[config.mk]
export PLATFORM = ihp-sg13g2
export DESIGN_NAME = bsg_down_io_ingress
export DESIGN_NICKNAME = d
export VERILOG_FILES = /design/src/rtl/bsg_down_pkg.sv /design/src/rtl/bsg_down_token_counter.sv /design/src/rtl/bsg_down_io_ingress.sv
export SDC_FILE = /design/constraint.sdc
export NUM_CORES = 1
export LEC_CHECK = 0
export ABC_AREA = 1
export BUFFER_PORTS_ARGS = -buffer_cell sg13g2_buf_1
export CORE_MARGIN = 20
export CORE_UTILIZATION = 55
export CTS_CLUSTER_DIAMETER = 30
export DETAILED_ROUTE_END_ITERATION = 6
export PLACE_DENSITY = 0.83
export SYNTH_ARGS = -nofsm -noshare
export SYNTH_HDL_FRONTEND = slang
export SYNTH_SLANG_ARGS = --single-unit
[constraint.sdc]
create_clock -name clk -period 2.55 [get_ports clk]
set_input_delay 0.255 -clock clk [delete_from_list [all_inputs] [get_ports clk]]
set_output_delay 0.255 -clock clk [all_outputs]
set_load 0.1 [all_outputs]
[src/rtl/bsg_down_pkg.sv]
// Shared types and constants for the BSG downstream channel.
// Used by the IO ingress stage and the core-side read/output stages.
package bsg_down_pkg;

  localparam int DEPTH_LG    = 6;
  localparam int IO_W        = 8;
  localparam int WORD_W      = 16;
  localparam int TOKEN_WORDS = 4;
  localparam int TOK_LG      = (TOKEN_WORDS > 1) ? $clog2(TOKEN_WORDS) : 1;

  typedef logic [DEPTH_LG:0]   ptr_t;
  typedef logic [DEPTH_LG-1:0] addr_t;
  typedef logic [WORD_W-1:0]   word_t;
  typedef logic [IO_W-1:0]     byte_t;

  // Full when wrap bits differ and the entry indices match.
  function automatic logic ptr_full(ptr_t w, ptr_t r);
    return (w[DEPTH_LG] != r[DEPTH_LG]) &&
           (w[DEPTH_LG-1:0] == r[DEPTH_LG-1:0]);
  endfunction

endpackage

[src/rtl/bsg_down_token_counter.sv]
// Credit return: one token pulse per TOKEN_WORDS read-pointer advances.
// The advance is detected against a registered copy of rptr.
module bsg_down_token_counter
  import bsg_down_pkg::*;
(
  input  logic clk,
  input  logic rst,
  input  ptr_t rptr,
  output logic io_token_out
);

  ptr_t              rptr_q;
  logic [TOK_LG-1:0] tok_cnt;
  logic              adv;

  assign adv = (rptr != rptr_q);

  always_ff @(posedge clk) begin
    if (rst) begin
      rptr_q       <= '0;
      tok_cnt      <= '0;
      io_token_out <= 1'b0;
    end else begin
      rptr_q       <= rptr;
      io_token_out <= 1'b0;
      if (adv) begin
        if (tok_cnt == TOK_LG'(TOKEN_WORDS - 1)) begin
          tok_cnt      <= '0;
          io_token_out <= 1'b1;
        end else begin
          tok_cnt <= tok_cnt + 1'b1;
        end
      end
    end
  end

endmodule

[src/rtl/bsg_down_io_ingress.sv]
// IO-side write stage: packs byte pairs into words and fills the
// channel buffer, publishing wptr/wptr_t and returning credits.
module bsg_down_io_ingress
  import bsg_down_pkg::*;
(
  input  logic  clk,
  input  logic  rst,
  input  logic  io_valid_in,
  input  byte_t io_data_in,
  input  ptr_t  rptr,
  output logic  buf_we,
  output addr_t buf_waddr,
  output word_t buf_wdata,
  output ptr_t  wptr,
  output ptr_t  wptr_t,
  output logic  full,
  output logic  io_token_out,
  output logic  overflow_err
);

  logic  io_valid;
  byte_t io_data;
  logic  half;
  byte_t low_byte;

  assign full = ptr_full(wptr, rptr);

  always_ff @(posedge clk) begin
    if (rst) begin
      io_valid <= 1'b0;
      io_data  <= '0;
    end else begin
      io_valid <= io_valid_in;
      io_data  <= io_data_in;
    end
  end

  // wptr moves on the write edge so full never misses an in-flight word.
  always_ff @(posedge clk) begin
    if (rst) begin
      half         <= 1'b0;
      low_byte     <= '0;
      buf_we       <= 1'b0;
      buf_waddr    <= '0;
      buf_wdata    <= '0;
      wptr         <= '0;
      wptr_t       <= '0;
      overflow_err <= 1'b0;
    end else begin
      buf_we <= 1'b0;
      wptr_t <= wptr;
      if (io_valid) begin
        if (!half) begin
          low_byte <= io_data;
          half     <= 1'b1;
        end else begin
          half <= 1'b0;
          if (!full) begin
            buf_we    <= 1'b1;
            buf_waddr <= wptr[DEPTH_LG-1:0];
            buf_wdata <= {io_data, low_byte};
            wptr      <= wptr + 1'b1;
          end else begin
            overflow_err <= 1'b1;
          end
        end
      end
    end
  end

  bsg_down_token_counter u_tok (
    .clk          (clk),
    .rst          (rst),
    .rptr         (rptr),
    .io_token_out (io_token_out)
  );

endmodule
# ---- Word-level counts from Yosys, hierarchy flattened
# Index checks and enable logic that the tools add are counted.
dict set report classes {
  n_addsub 2
  n_eq_ne 4
  n_mux 4
  bitwise 4
  n_reduce_logical 6
}
# operator n
set ops {}
lappend ops {{$add A7 B1 Y7 const B} 1}
lappend ops {{$ne A7 B7 Y1} 1}
lappend ops {{$eq A6 B6 Y1} 1}
lappend ops {{$reduce_and A3 Y1} 2}
lappend ops {{$not A1 Y1} 4}
lappend ops {{$mux W1} 3}
lappend ops {{$reduce_or A3 Y1} 1}
lappend ops {{$add A2 B1 Y2 const B} 1}
lappend ops {{$eq A2 B2 Y1 const B} 1}
lappend ops {{$mux W2} 1}
lappend ops {{$reduce_and A2 Y1} 1}
lappend ops {{$reduce_or A2 Y1} 1}
lappend ops {{$logic_and A1 B1 Y1} 1}
lappend ops {{$ne A1 B1 Y1} 1}
dict set report totals {
  reg_bits 66
  out_inout_bits 40
}

# ---- Depth between registers and ports, before layout
# Gate-level depths: netlist of the first run.
dict set report logic_depth {
  depth_word 4
  depth_mapped 8
}

# ---- Cells and area by module
# A second synthesis of the first run with hierarchy kept.
dict set report hier_totals {
  hier_cells 320
  hier_area_um2 5488.6
}
# module n_inst cells_each area_each_um2 seq_area_each_um2
set modules_own_cells {}
lappend modules_own_cells {bsg_down_io_ingress 1 278 4646.7 2743.4}
lappend modules_own_cells {bsg_down_token_counter 1 42 841.9 489.9}

# ---- Least setup slack after synthesis of the first run
# No wires, ideal clock.
dict set report synth_path {
  kind {flip-flop to flip-flop}
  startpoint {reg wptr[4]}
  endpoint {reg overflow_err}
  arrival_time_ns 1.493
  required_time_ns 2.425
  path_slack_ns 0.932
  path_stages_with_launch 8
  n_path_buf 0
  path_cell_list {dfrbpq_1 xnor2_1 nand2_1 nor2_2 nand2_2 inv_1 a21oi_1 nor2_1}
}
dict set report synth_via {
  elab_chain_cells 3
}
# item line
set synth_rtl {}
lappend synth_rtl {{start: declaration} bsg_down_io_ingress.sv:14} ;# output ptr_t wptr,
lappend synth_rtl {{start signal: assignment} bsg_down_io_ingress.sv:62} ;# wptr <= wptr + 1'b1;
lappend synth_rtl {{$eq A6 B6 Y1} bsg_down_pkg.sv:19} ;# (w[DEPTH_LG-1:0] == r[DEPTH_LG-1:0]);
lappend synth_rtl {{$logic_and A1 B1 Y1} bsg_down_pkg.sv:18} ;# return (w[DEPTH_LG] != r[DEPTH_LG]) &&
lappend synth_rtl {{via full} bsg_down_io_ingress.sv:16} ;# output logic full,
lappend synth_rtl {{$reduce_and A3 Y1 (no source line)} -}
lappend synth_rtl {{end signal: assignment} bsg_down_io_ingress.sv:48} ;# overflow_err <= 1'b0;
lappend synth_rtl {{end signal: assignment} bsg_down_io_ingress.sv:64} ;# overflow_err <= 1'b1;
lappend synth_rtl {{end: declaration} bsg_down_io_ingress.sv:18} ;# output logic overflow_err
# The timed path passes the listed nets, and every way through them passes these cells.
# A chain may end at the register's enable or synchronous reset.

# ---- Worst setup path after layout of the first run
dict set report layout_path {
  startpoint {reg wptr[4]}
  endpoint {out full}
}
dict set report layout_via {
  elab_chain_cells 2
}
# item line
set layout_rtl {}
lappend layout_rtl {{$eq A6 B6 Y1} bsg_down_pkg.sv:19}
lappend layout_rtl {{$logic_and A1 B1 Y1} bsg_down_pkg.sv:18}
lappend layout_rtl {{end: declaration} bsg_down_io_ingress.sv:16}
# No other way between the ends.

==> run_results.csv, run 1 <==
group,metric,value,unit
outcome,status,"finished, violations left",
outcome,violations,"fanout limit",
global_routing,grt_usage,0.06600,
critical_path,cp_cell_sequence,"xnor2_1 -> nand2_1 -> nor2_2 -> nand2_2 -> inv_1 -> buf_1",
die,well_tap_count,0,
synth,yosysWarnings,1,
global_routing,grt_pass1_wl,14.05,mm
drt,via_per_inst,4.739,
die,start_util,0.5716,
placed_design,hpwl,6.609,mm
clock_tree,cts_hold_buf,0,
clock_tree,cts_resized,0,
synth,synth_cell_types,24,
timing,fin_skew,0.002663,ns
clock_tree,cts_num_sinks,66,
finish,final_area,6628,µm²
critical_path,start_kind,"flip-flop",
finish,n_fill_cell,454,
power_and_ir_drop,leakagePower,187.8,nW
timing,layout_min_cycle_time,1.735,ns
timing,hold_viol_final,0,
drt,drt_iter0_drc,119,
critical_path,crit_arrival,1.48,ns
drt,firstDrtPassIters,4,
placed_design,place_area,6160,µm²
global_routing,grt_pass1_vias,2234,
finish,syn_to_final_growth,25.92,%
synth,ys_ff_latch,66,
die,num_rows,25,
placed_design,gp_congestion,0.5166,
placed_design,numPortBuffers,57,
clock_tree,numCtsBuffers,17,
global_routing,gr-total-overflow,0,
finish,fin_nets,442,
critical_path,crit_slowest_cell,"buf_1",
timing,finalSetupViolations,0,
synth,synth_top_area_frac,0.6143,
clock_tree,clk_pin_slew_worst_paths,0.03,ns
clock_tree,cts_max_path_buffers,2,
synth,netlist_area,5264,µm²
drt,num_vias,2066,
timing,final-max-slew-violation-count,0,
timing,fmax,0.5764,GHz
global_routing,grt_max_degree,17,
flow_run,cap_violations,0,
synth,syn-instance-count,277,
clock_tree,cts-htree-levels,4,
global_routing,antenna_found_initial,0,
power_and_ir_drop,power_density,349.5,nW/µm²
timing,max-slew-margin-rel,0.8236,
synth,synth_area_leaders,"dfrbpq_1 (61%), nand2_1 (5.9%), a21oi_2 (5.8%)",
timing,drv_fanout,1,
die,io_pins,58,
die,dieArea,19000,µm²
timing,period_share,0.6804,
finish,final-instance-count-excl-fill,436,
critical_path,path_class,"reg -> out",
synth,synth_top_area_cell,"dfrbpq_1",
critical_path,cp-end-kind,"output port",
clock_tree,cts_tree,"done",
drt,route.detailed.drc,0,
min_path,hold_class,"in -> reg",
critical_path,max_stage_delay,0.35,ns
power_and_ir_drop,vdd_ir_drop_max,3.598,mV
clock_tree,clockRootBuffer,"buf_4",
die,core,9208,µm²
drt,ant_nets,0,
critical_path,crit_fanout,8,
drt,wirelength,8.474,mm
timing,fin_setup_tns,0,ns
die,die_h,137.8,µm
synth,syn_area_per_cell,19.00,µm²
finish,antenna_cells,0,
clock_tree,cts_setup_buffers,0,
die,fp.dieW,137.8,µm
placed_design,dp_cells,405,
finish,drive_above_1_share,0.1491,
critical_path,required,2.30,ns
synth,seq_area_frac_synth,0.6143,
timing,worst_pin_slew,0.4424,ns
timing,rsz0062_at_grt,"no",
drt,wl_per_cell,19.44,µm
clock_tree,clk_latency,0.33,ns
cell usage after synthesis:
master / number
nand2b_1: 1
nand3b_1: 1
xnor2_1: 10
nor3_2: 1
buf_1: 10
nand4_1: 1
inv_2: 1
nor2b_2: 1
buf_8: 2
nor2_2: 1
nor3_1: 4
nand2_1: 43
inv_1: 16
and2_1: 1
nor2b_1: 21
nand3_1: 6
a21oi_2: 21
a21oi_1: 18
nand2_2: 23
nor2_1: 12
dfrbpq_1: 66
tiehi: 1
xor2_1: 7
o21ai_1: 9
where the power goes:
group	total, W	switching (W)	internal [W]
Sequential	0.00144	0.0000102	0.00143
Combinational	0.0000950	0.0000651	0.0000299
Clock	0.000779	0.000290	0.000488
worst paths after layout:
| path | startpoint | end | slack [ns] | depth (start not counted) |
|---|---|---|---|---|
| worst min-delay path | io_data_in[0] | io_data[0] | 0.07 | 2 |
| worst max register to register | wptr[4] | buf_wdata[5] | 1.07 | 9 |
| worst max-delay path | wptr[4] | full | 0.82 | 6 |
| worst min register to register | overflow_err | overflow_err | 0.29 | 2 |
registers in the layout (all words and copies together) (netlist names), 2 cells and up:
name / count
low_byte: 8
u_tok.rptr_q: 7
buf_waddr: 6
wptr: 7
buf_wdata: 16
io_data: 8
wptr_t: 7
u_tok.tok_cnt: 2
per-layer routing:
| layer | vias up | wire length, µm | part of all wire | global-route usage |
|---|---|---|---|---|
| Metal5 | - | 0 | 0 | 0 |
| Metal2 | 874 | 4997 | 0.59 | 0.1807 |
| Metal4 | 0 | 65 | 0.0077 | 0 |
| Metal1 | 1176 | - | - | - |
| Metal3 | 16 | 3411 | 0.40 | 0.09426 |
layout by cell type, fill, tap and decap left out:
cell      Yosys  final
a21oi_1      18     18
a21oi_2      21     21
and2_1        1      1
buf_1        10     75
buf_4         0      1
buf_8         2     16
dfrbpq_1     66     66
inv_1        16     30
inv_2         1      1
nand2_1      43     43
nand2_2      23     23
nand2b_1      1      1
nand3_1       6      6
nand3b_1      1      1
nand4_1       1      1
nor2_1       12     12
nor2_2        1      1
nor2b_1      21     21
nor2b_2       1      1
nor3_1        4      4
nor3_2        1      1
o21ai_1       9      9
tiehi         1     66
xnor2_1      10     10
xor2_1        7      7
cell families after synthesis:
| kind of cell | after synthesis | share of synthesized area |
|---|---|---|
| other | 1 | 0.001379 |
| buffers and inverters | 29 | 0.04068 |
| XOR/XNOR | 17 | 0.04688 |
| AND/OR/NAND/NOR | 116 | 0.1923 |
| flip-flops | 66 | 0.6143 |
| AO/OA/AOI/OAI | 48 | 0.1044 |
worst max-delay path, delay by kind of cell, from the launching register on:
family	cells	cell delay, ns
AND/OR/NAND/NOR	3	0.30
buffers and inverters	2	0.42
flip-flops	1	0.28
XOR/XNOR	1	0.14
through the flow:
stage | hold WS (ns) | utilization | setup WS (ns) | power, W
floorplan | 0.2661 | - | 0.9323 | 0.001526
global placement | 0.2731 | 0.6690 | 1.093 | 0.001546
detailed placement | 0.2784 | 0.6690 | 1.036 | 0.001549
CTS | 0.05669 | 0.7198 | 0.7853 | 0.002331
global route | 0.04063 | 0.7198 | 0.6693 | 0.002386
finish | 0.06606 | 0.7198 | 0.8150 | 0.002317
final cells by class:
class	count	area [µm²]	share of cell area
Timing Repair Buffer	75	544.3	0.08212
Clock inverter	14	76.20	0.01150
Inverter	17	94.35	0.01423
Clock buffer	17	391.9	0.05913
Sequential cell	66	3233	0.4878
Tie cell	66	479.0	0.07227
Multi-Input combinational cell	181	1809	0.2729
Power figures use the tool's default switching activity.
==> run 2, diff against run 1 <==
- CORE_UTILIZATION: 55 -> 50
- PLACE_DENSITY: 0.83 -> 0.8
- clock period: 2.55 -> 1.5 ns (I/O delays scaled with it)
==> run 2 against run 1 <==
The flow still finishes with violations (fanout limit). Count of clock-buffer cells in the layout did not move. Sequential power grew 70%. Via count increased by 4.2%. Non-clock buffer count is 12 higher. Worst hold slack lost 0.048 ns. Power grew 72%. Sequential cell count stayed put. Critical endpoint unchanged. Largest cell class unchanged. Highest routed layer unchanged.
==> run_results.csv, run 2 (synthesized netlist as in run 1, its figures left out) <==
group,metric,value,unit
outcome,status,"finished, violations left",
outcome,violations,"fanout limit",
power_and_ir_drop,vdd_ir_drop_max,6.728,mV
critical_path,cp-end-kind,"output port",
critical_path,r2r_end,"wptr[0]",
timing,worst_pin_slew,0.4460,ns
clock_tree,cts_setup_buffers,0,
timing,final-max-slew-violation-count,0,
critical_path,cp_cell_sequence,"dlygate4sd3_1 -> buf_1 -> xor2_1 -> nand2_1 -> nor2_2 -> nand2_2 -> inv_2 -> buf_4",
placed_design,dp_slack,0.2337,ns
timing,layout_min_cycle_time,1.405,ns
critical_path,start_kind,"input pin",
drt,route.detailed.drc,0,
timing,rsz0062_at_grt,"no",
clock_tree,clockRootBuffer,"buf_4",
min_path,min_to,"u_tok.rptr_q[5]",
critical_path,crit_family,"buffers and inverters",
timing,hold_viol_final,0,
timing,fin_ws,0.09539,ns
placed_design,dp_cells,405,
drt,drt_iter0_drc,145,
drt,ant_nets,0,
clock_tree,clk_latency,0.33,ns
finish,largest_reg_flops,16,
critical_path,crit_arrival,1.25,ns
placed_design,hpwl,6.892,mm
die,num_rows,26,
drt,metal4_length,74,µm
timing,holdWs,0.01804,ns
drt,metal3RoutedLength,3.773,mm
critical_path,reg2reg_depth,9,
drt,drt-metal2-wl,5.300,mm
clock_tree,cts_num_sinks,66,
clock_tree,cts_max_path_buffers,2,
clock_tree,cts-htree-levels,4,
finish,syn_to_final_growth,30.20,%
drt,num_vias,2153,
finish,fin_util,0.6820,
drt,via_per_inst,4.806,
timing,fmax,0.7119,GHz
critical_path,path_class,"in -> out",
global_routing,antenna_found_initial,0,
finish,antenna_cells,0,
critical_path,crit_buf_inv,4,
die,start_util,0.5238,
min_path,whs_path_depth,2,
clock_tree,clk_pin_slew_worst_paths,0.03,ns
global_routing,grt_pass1_vias,2283,
clock_tree,numCtsBuffers,17,
critical_path,ff2ff_setup_slack,0.24,ns
drt,firstDrtPassIters,4,
flow_run,cap_violations,0,
clock_tree,cts_tree,"done",
finish,n_fill_cell,469,
drt,wirelength,9.149,mm
finish,drive_above_1_share,0.1741,
die,core,10050,µm²
finish,final-instance-count-excl-fill,448,
timing,max-slew-margin-rel,0.8221,
finish,largest_registers,"buf_wdata: 16 flops, io_data: 8 flops, low_byte: 8 flops",
finish,layout_commonest_cell,"buf_1",
critical_path,crit_fanout,7,
critical_path,r2r-start,"wptr[5]",
global_routing,grt_pass1_wl,14.64,mm
min_path,min_from,"rptr[5]",
global_routing,grt_max_degree,17,
die,fp.dieW,142.6,µm
die,die_h,142.6,µm
timing,fin_skew,0.004945,ns
critical_path,required,1.35,ns
finish,top_register,"buf_wdata",
placed_design,numPortBuffers,57,
die,well_tap_count,0,
finish,fin_nets,454,
placed_design,gp_congestion,0.4895,
power_and_ir_drop,leakagePower,239.2,nW
timing,drv_fanout,1,
die,dieArea,20330,µm²
global_routing,gr-total-overflow,0,
global_routing,grt_usage,0.06688,
die,io_pins,58,
timing,finalSetupViolations,0,
timing,fin_setup_tns,0,ns
power_and_ir_drop,power_density,580.5,nW/µm²
critical_path,crit_slowest_cell,"dlygate4sd3_1",
drt,wl_per_cell,20.42,µm
critical_path,max_stage_delay,0.34,ns
timing,period_share,0.9364,
min_path,hold_class,"in -> reg",
finish,final_cell_mix,"buf_1 (69), tiehi (66), dfrbpq_1 (60)",
-- run 2: changes by cell type in the layout (fill, tap and decap cells not counted), sizes merged --
cell	before	now
dlygate4sd3	0	12
-- run 2: report_power, final --
part | internal [W] | total, W | switching [W]
combinational | 0.0000686 | 0.000183 | 0.000115
clock | 0.000831 | 0.00134 | 0.000510
sequential | 0.00244 | 0.00245 | 0.0000179
-- run 2: what timing repair did --
| action | in CTS | in global routing |
|---|---|---|
| resized for setup | 0 | 1 |
| setup endpoints to repair | 0 | 1 |
| endpoints found under the hold margin | 9 | 3 |
| hold buffers | 9 | 3 |
-- run 2: layer usage --
layer / global-route usage / vias to the layer above / share of wire
Metal5: 0 / - / 0
Metal1: - / 1205 / -
Metal2: 0.1768 / 926 / 0.58
Metal4: 0 / 0 / 0.0081
Metal3: 0.1002 / 22 / 0.41
-- run 2: layout make-up --
| cell class | count | area (µm²) | area share |
|---|---|---|---|
| Clock buffer | 17 | 391.9 | 0.05719 |
| Timing Repair Buffer | 87 | 756.6 | 0.1104 |
| Multi-Input combinational cell | 181 | 1809 | 0.2640 |
| Sequential cell | 66 | 3244 | 0.4734 |
| Tie cell | 66 | 479.0 | 0.06990 |
| Clock inverter | 14 | 76.20 | 0.01112 |
| Inverter | 17 | 96.16 | 0.01403 |
-- run 2: worst max-delay path by stage --
stage | from | to | depth (start not counted)
after global placement | rptr[6] | wptr[0] | 10
final | rptr[6] | full | 8
after floorplan | wptr[3] | overflow_err | 7
after global routing | wptr[5] | full | 6
after detailed placement | rptr[6] | wptr[0] | 10
after CTS | wptr[5] | full | 6
-- run 2: metrics by stage --
stage          total power, W  instance area [µm²]
2_1_floorplan        0.002594                 5748
3_3_place_gp         0.002631                 6183
3_5_place_dp         0.002637                 6183
4_1_cts              0.003994                 6799
5_1_grt              0.004098                 6853
6_report             0.003978                 6853
==> run 3, diff against run 2 <==
- CORE_ASPECT_RATIO: unset -> 0.8
- SLEW_MARGIN: unset -> 10
==> run 3 against run 2 <==
The run still ends with fanout limit unresolved. Clock skew shrank 0.0012 ns. Highest routed layer unchanged. Count of clock-buffer cells in the layout is the same. First-iteration DRC count grew 0.69%. Global-route usage shrank 0.11 points.
==> run_results.csv, run 3 (synthesized netlist as in run 1, its figures left out) <==
group,metric,value,unit
outcome,status,"finished, violations left",
outcome,violations,"fanout limit",
timing,final-max-slew-violation-count,0,
finish,final-instance-count-excl-fill,446,
die,well_tap_count,0,
global_routing,grt_max_degree,17,
critical_path,ff2ff_setup_slack,0.15,ns
clock_tree,clockRootBuffer,"buf_4",
die,num_rows,23,
critical_path,crit_arrival,1.26,ns
flow_run,cap_violations,0,
drt,route.detailed.drc,0,
die,core,9932,µm²
critical_path,crit_fanout,7,
drt,metal3RoutedLength,3.685,mm
drt,firstDrtPassIters,4,
drt,num_vias,2154,
drt,metal4_length,234,µm
finish,fin_nets,452,
die,start_util,0.5300,
critical_path,r2r-start,"wptr[3]",
timing,fin_skew,0.003791,ns
clock_tree,cts_max_path_buffers,2,
drt,via_per_inst,4.830,
clock_tree,cts-htree-levels,4,
min_path,whs_path_depth,3,
finish,final_cell_mix,"buf_1 (73), tiehi (66), dfrbpq_1 (60)",
die,fp.dieW,154.7,µm
power_and_ir_drop,vdd_ir_drop_max,6.140,mV
placed_design,dp_cells,407,
finish,largest_registers,"buf_wdata: 16 flops, io_data: 8 flops, low_byte: 8 flops",
finish,top_register,"buf_wdata",
global_routing,grt_usage,0.06575,
critical_path,r2r_end,"buf_wdata[4]",
timing,period_share,0.9387,
finish,seqCellArea,3244,µm²
timing,holdWs,0.007100,ns
critical_path,reg2reg_depth,8,
min_path,min_from,"rptr[1]",
global_routing,use_metal3,0.09349,
global_routing,antenna_found_initial,0,
critical_path,path_class,"reg -> out",
finish,layout_commonest_cell,"buf_1",
timing,drv_fanout,1,
finish,drive_above_1_share,0.1682,
power_and_ir_drop,power_density,584.1,nW/µm²
placed_design,hpwl,7.089,mm
die,die_h,131.8,µm
global_routing,metal2_usage,0.1799,
die,io_pins,58,
clock_tree,numCtsBuffers,17,
drt,drt-metal2-wl,5.370,mm
finish,antenna_cells,0,
placed_design,gp_congestion,0.4896,
timing,finalSetupViolations,0,
clock_tree,cts_setup_buffers,0,
drt,wl_per_cell,20.83,µm
global_routing,top_usage_layer,"Metal2",
timing,fmax,0.7102,GHz
clock_tree,clk_latency,0.33,ns
critical_path,required,1.35,ns
die,dieArea,20390,µm²
global_routing,metal4_usage,0,
finish,n_fill_cell,474,
global_routing,grt_pass1_wl,14.80,mm
critical_path,cp-end-kind,"output port",
timing,hold_viol_final,0,
critical_path,start_kind,"flip-flop",
timing,fin_setup_tns,0,ns
placed_design,numPortBuffers,57,
clock_tree,cts_num_sinks,66,
min_path,min_to,"u_tok.rptr_q[1]",
clock_tree,clk_pin_slew_worst_paths,0.03,ns
finish,largest_reg_flops,16,
timing,rsz0062_at_grt,"no",
drt,ant_nets,0,
critical_path,crit_start,"wptr[3]",
global_routing,grt_pass1_vias,2254,
timing,max-slew-margin-rel,0.8236,
finish,multi_input_area,1809,µm²
min_path,hold_class,"in -> reg",
power_and_ir_drop,leakagePower,233.6,nW
timing,worst_pin_slew,0.4423,ns
drt,drt_iter0_drc,146,
drt,wirelength,9.290,mm
finish,syn_to_final_growth,29.30,%
timing,layout_min_cycle_time,1.408,ns
global_routing,gr-total-overflow,0,
clock_tree,cts_tree,"done",
run 3: routing by layer:
metal | share of wire | vias to the layer above
Metal2 | 0.58 | 909
Metal5 | 0 | -
Metal4 | 0.025 | 0
Metal3 | 0.40 | 45
Metal1 | - | 1200
run 3: timing repair:
| action | CTS | global route |
|---|---|---|
| endpoints found under the hold margin | 9 | 0 |
| hold buffers | 9 | 0 |
| resized for setup | 1 | 0 |
| endpoints found under the setup margin | 1 | 1 |
run 3: power breakdown:
| group | total (W) | internal [W] | switching [W] |
|---|---|---|---|
| combinational | 0.000179 | 0.0000644 | 0.000114 |
| clock | 0.00134 | 0.000831 | 0.000512 |
| sequential | 0.00245 | 0.00244 | 0.0000176 |
run 3: through the flow:
| step | util | setup slack, ns | cell area (µm²) | power, W |
|---|---|---|---|---|
| final | 0.6852 | 0.09198 | 6806 | 0.003975 |
| after global routing | 0.6852 | 0.007778 | 6806 | 0.004094 |
| after CTS | 0.6860 | 0.02680 | 6813 | 0.003994 |
| after detailed placement | 0.6235 | 0.2820 | 6193 | 0.002637 |
| after global placement | 0.6235 | 0.3037 | 6193 | 0.002632 |
| after floorplan | - | 0.09799 | 5748 | 0.002594 |
run 3: cell type report:
class	count	area share
multi-input combinational	181	0.2658
tie	66	0.07038
timing repair buffer	85	0.1042
clock buffer	17	0.05758
inverter	17	0.01413
clock inverter	14	0.01120
sequential	66	0.4767
run 3: worst max-delay path by stage:
stage,end,slack (ns),cells after the start
6_report,full,0.09,6
2_1_floorplan,overflow_err,0.1,7
3_5_place_dp,buf_wdata[2],0.28,9
5_1_grt,full,0.008,6
3_3_place_gp,buf_wdata[5],0.30,9
4_1_cts,full,0.03,7
run 3: critical path, cell delays in order (launching register included):
cell	delay (ns)
dfrbpq_1	0.25
xnor2_1	0.12
nand2_1	0.08
nor2b_2	0.09
nand2_2	0.15
inv_2	0.06
buf_4	0.17
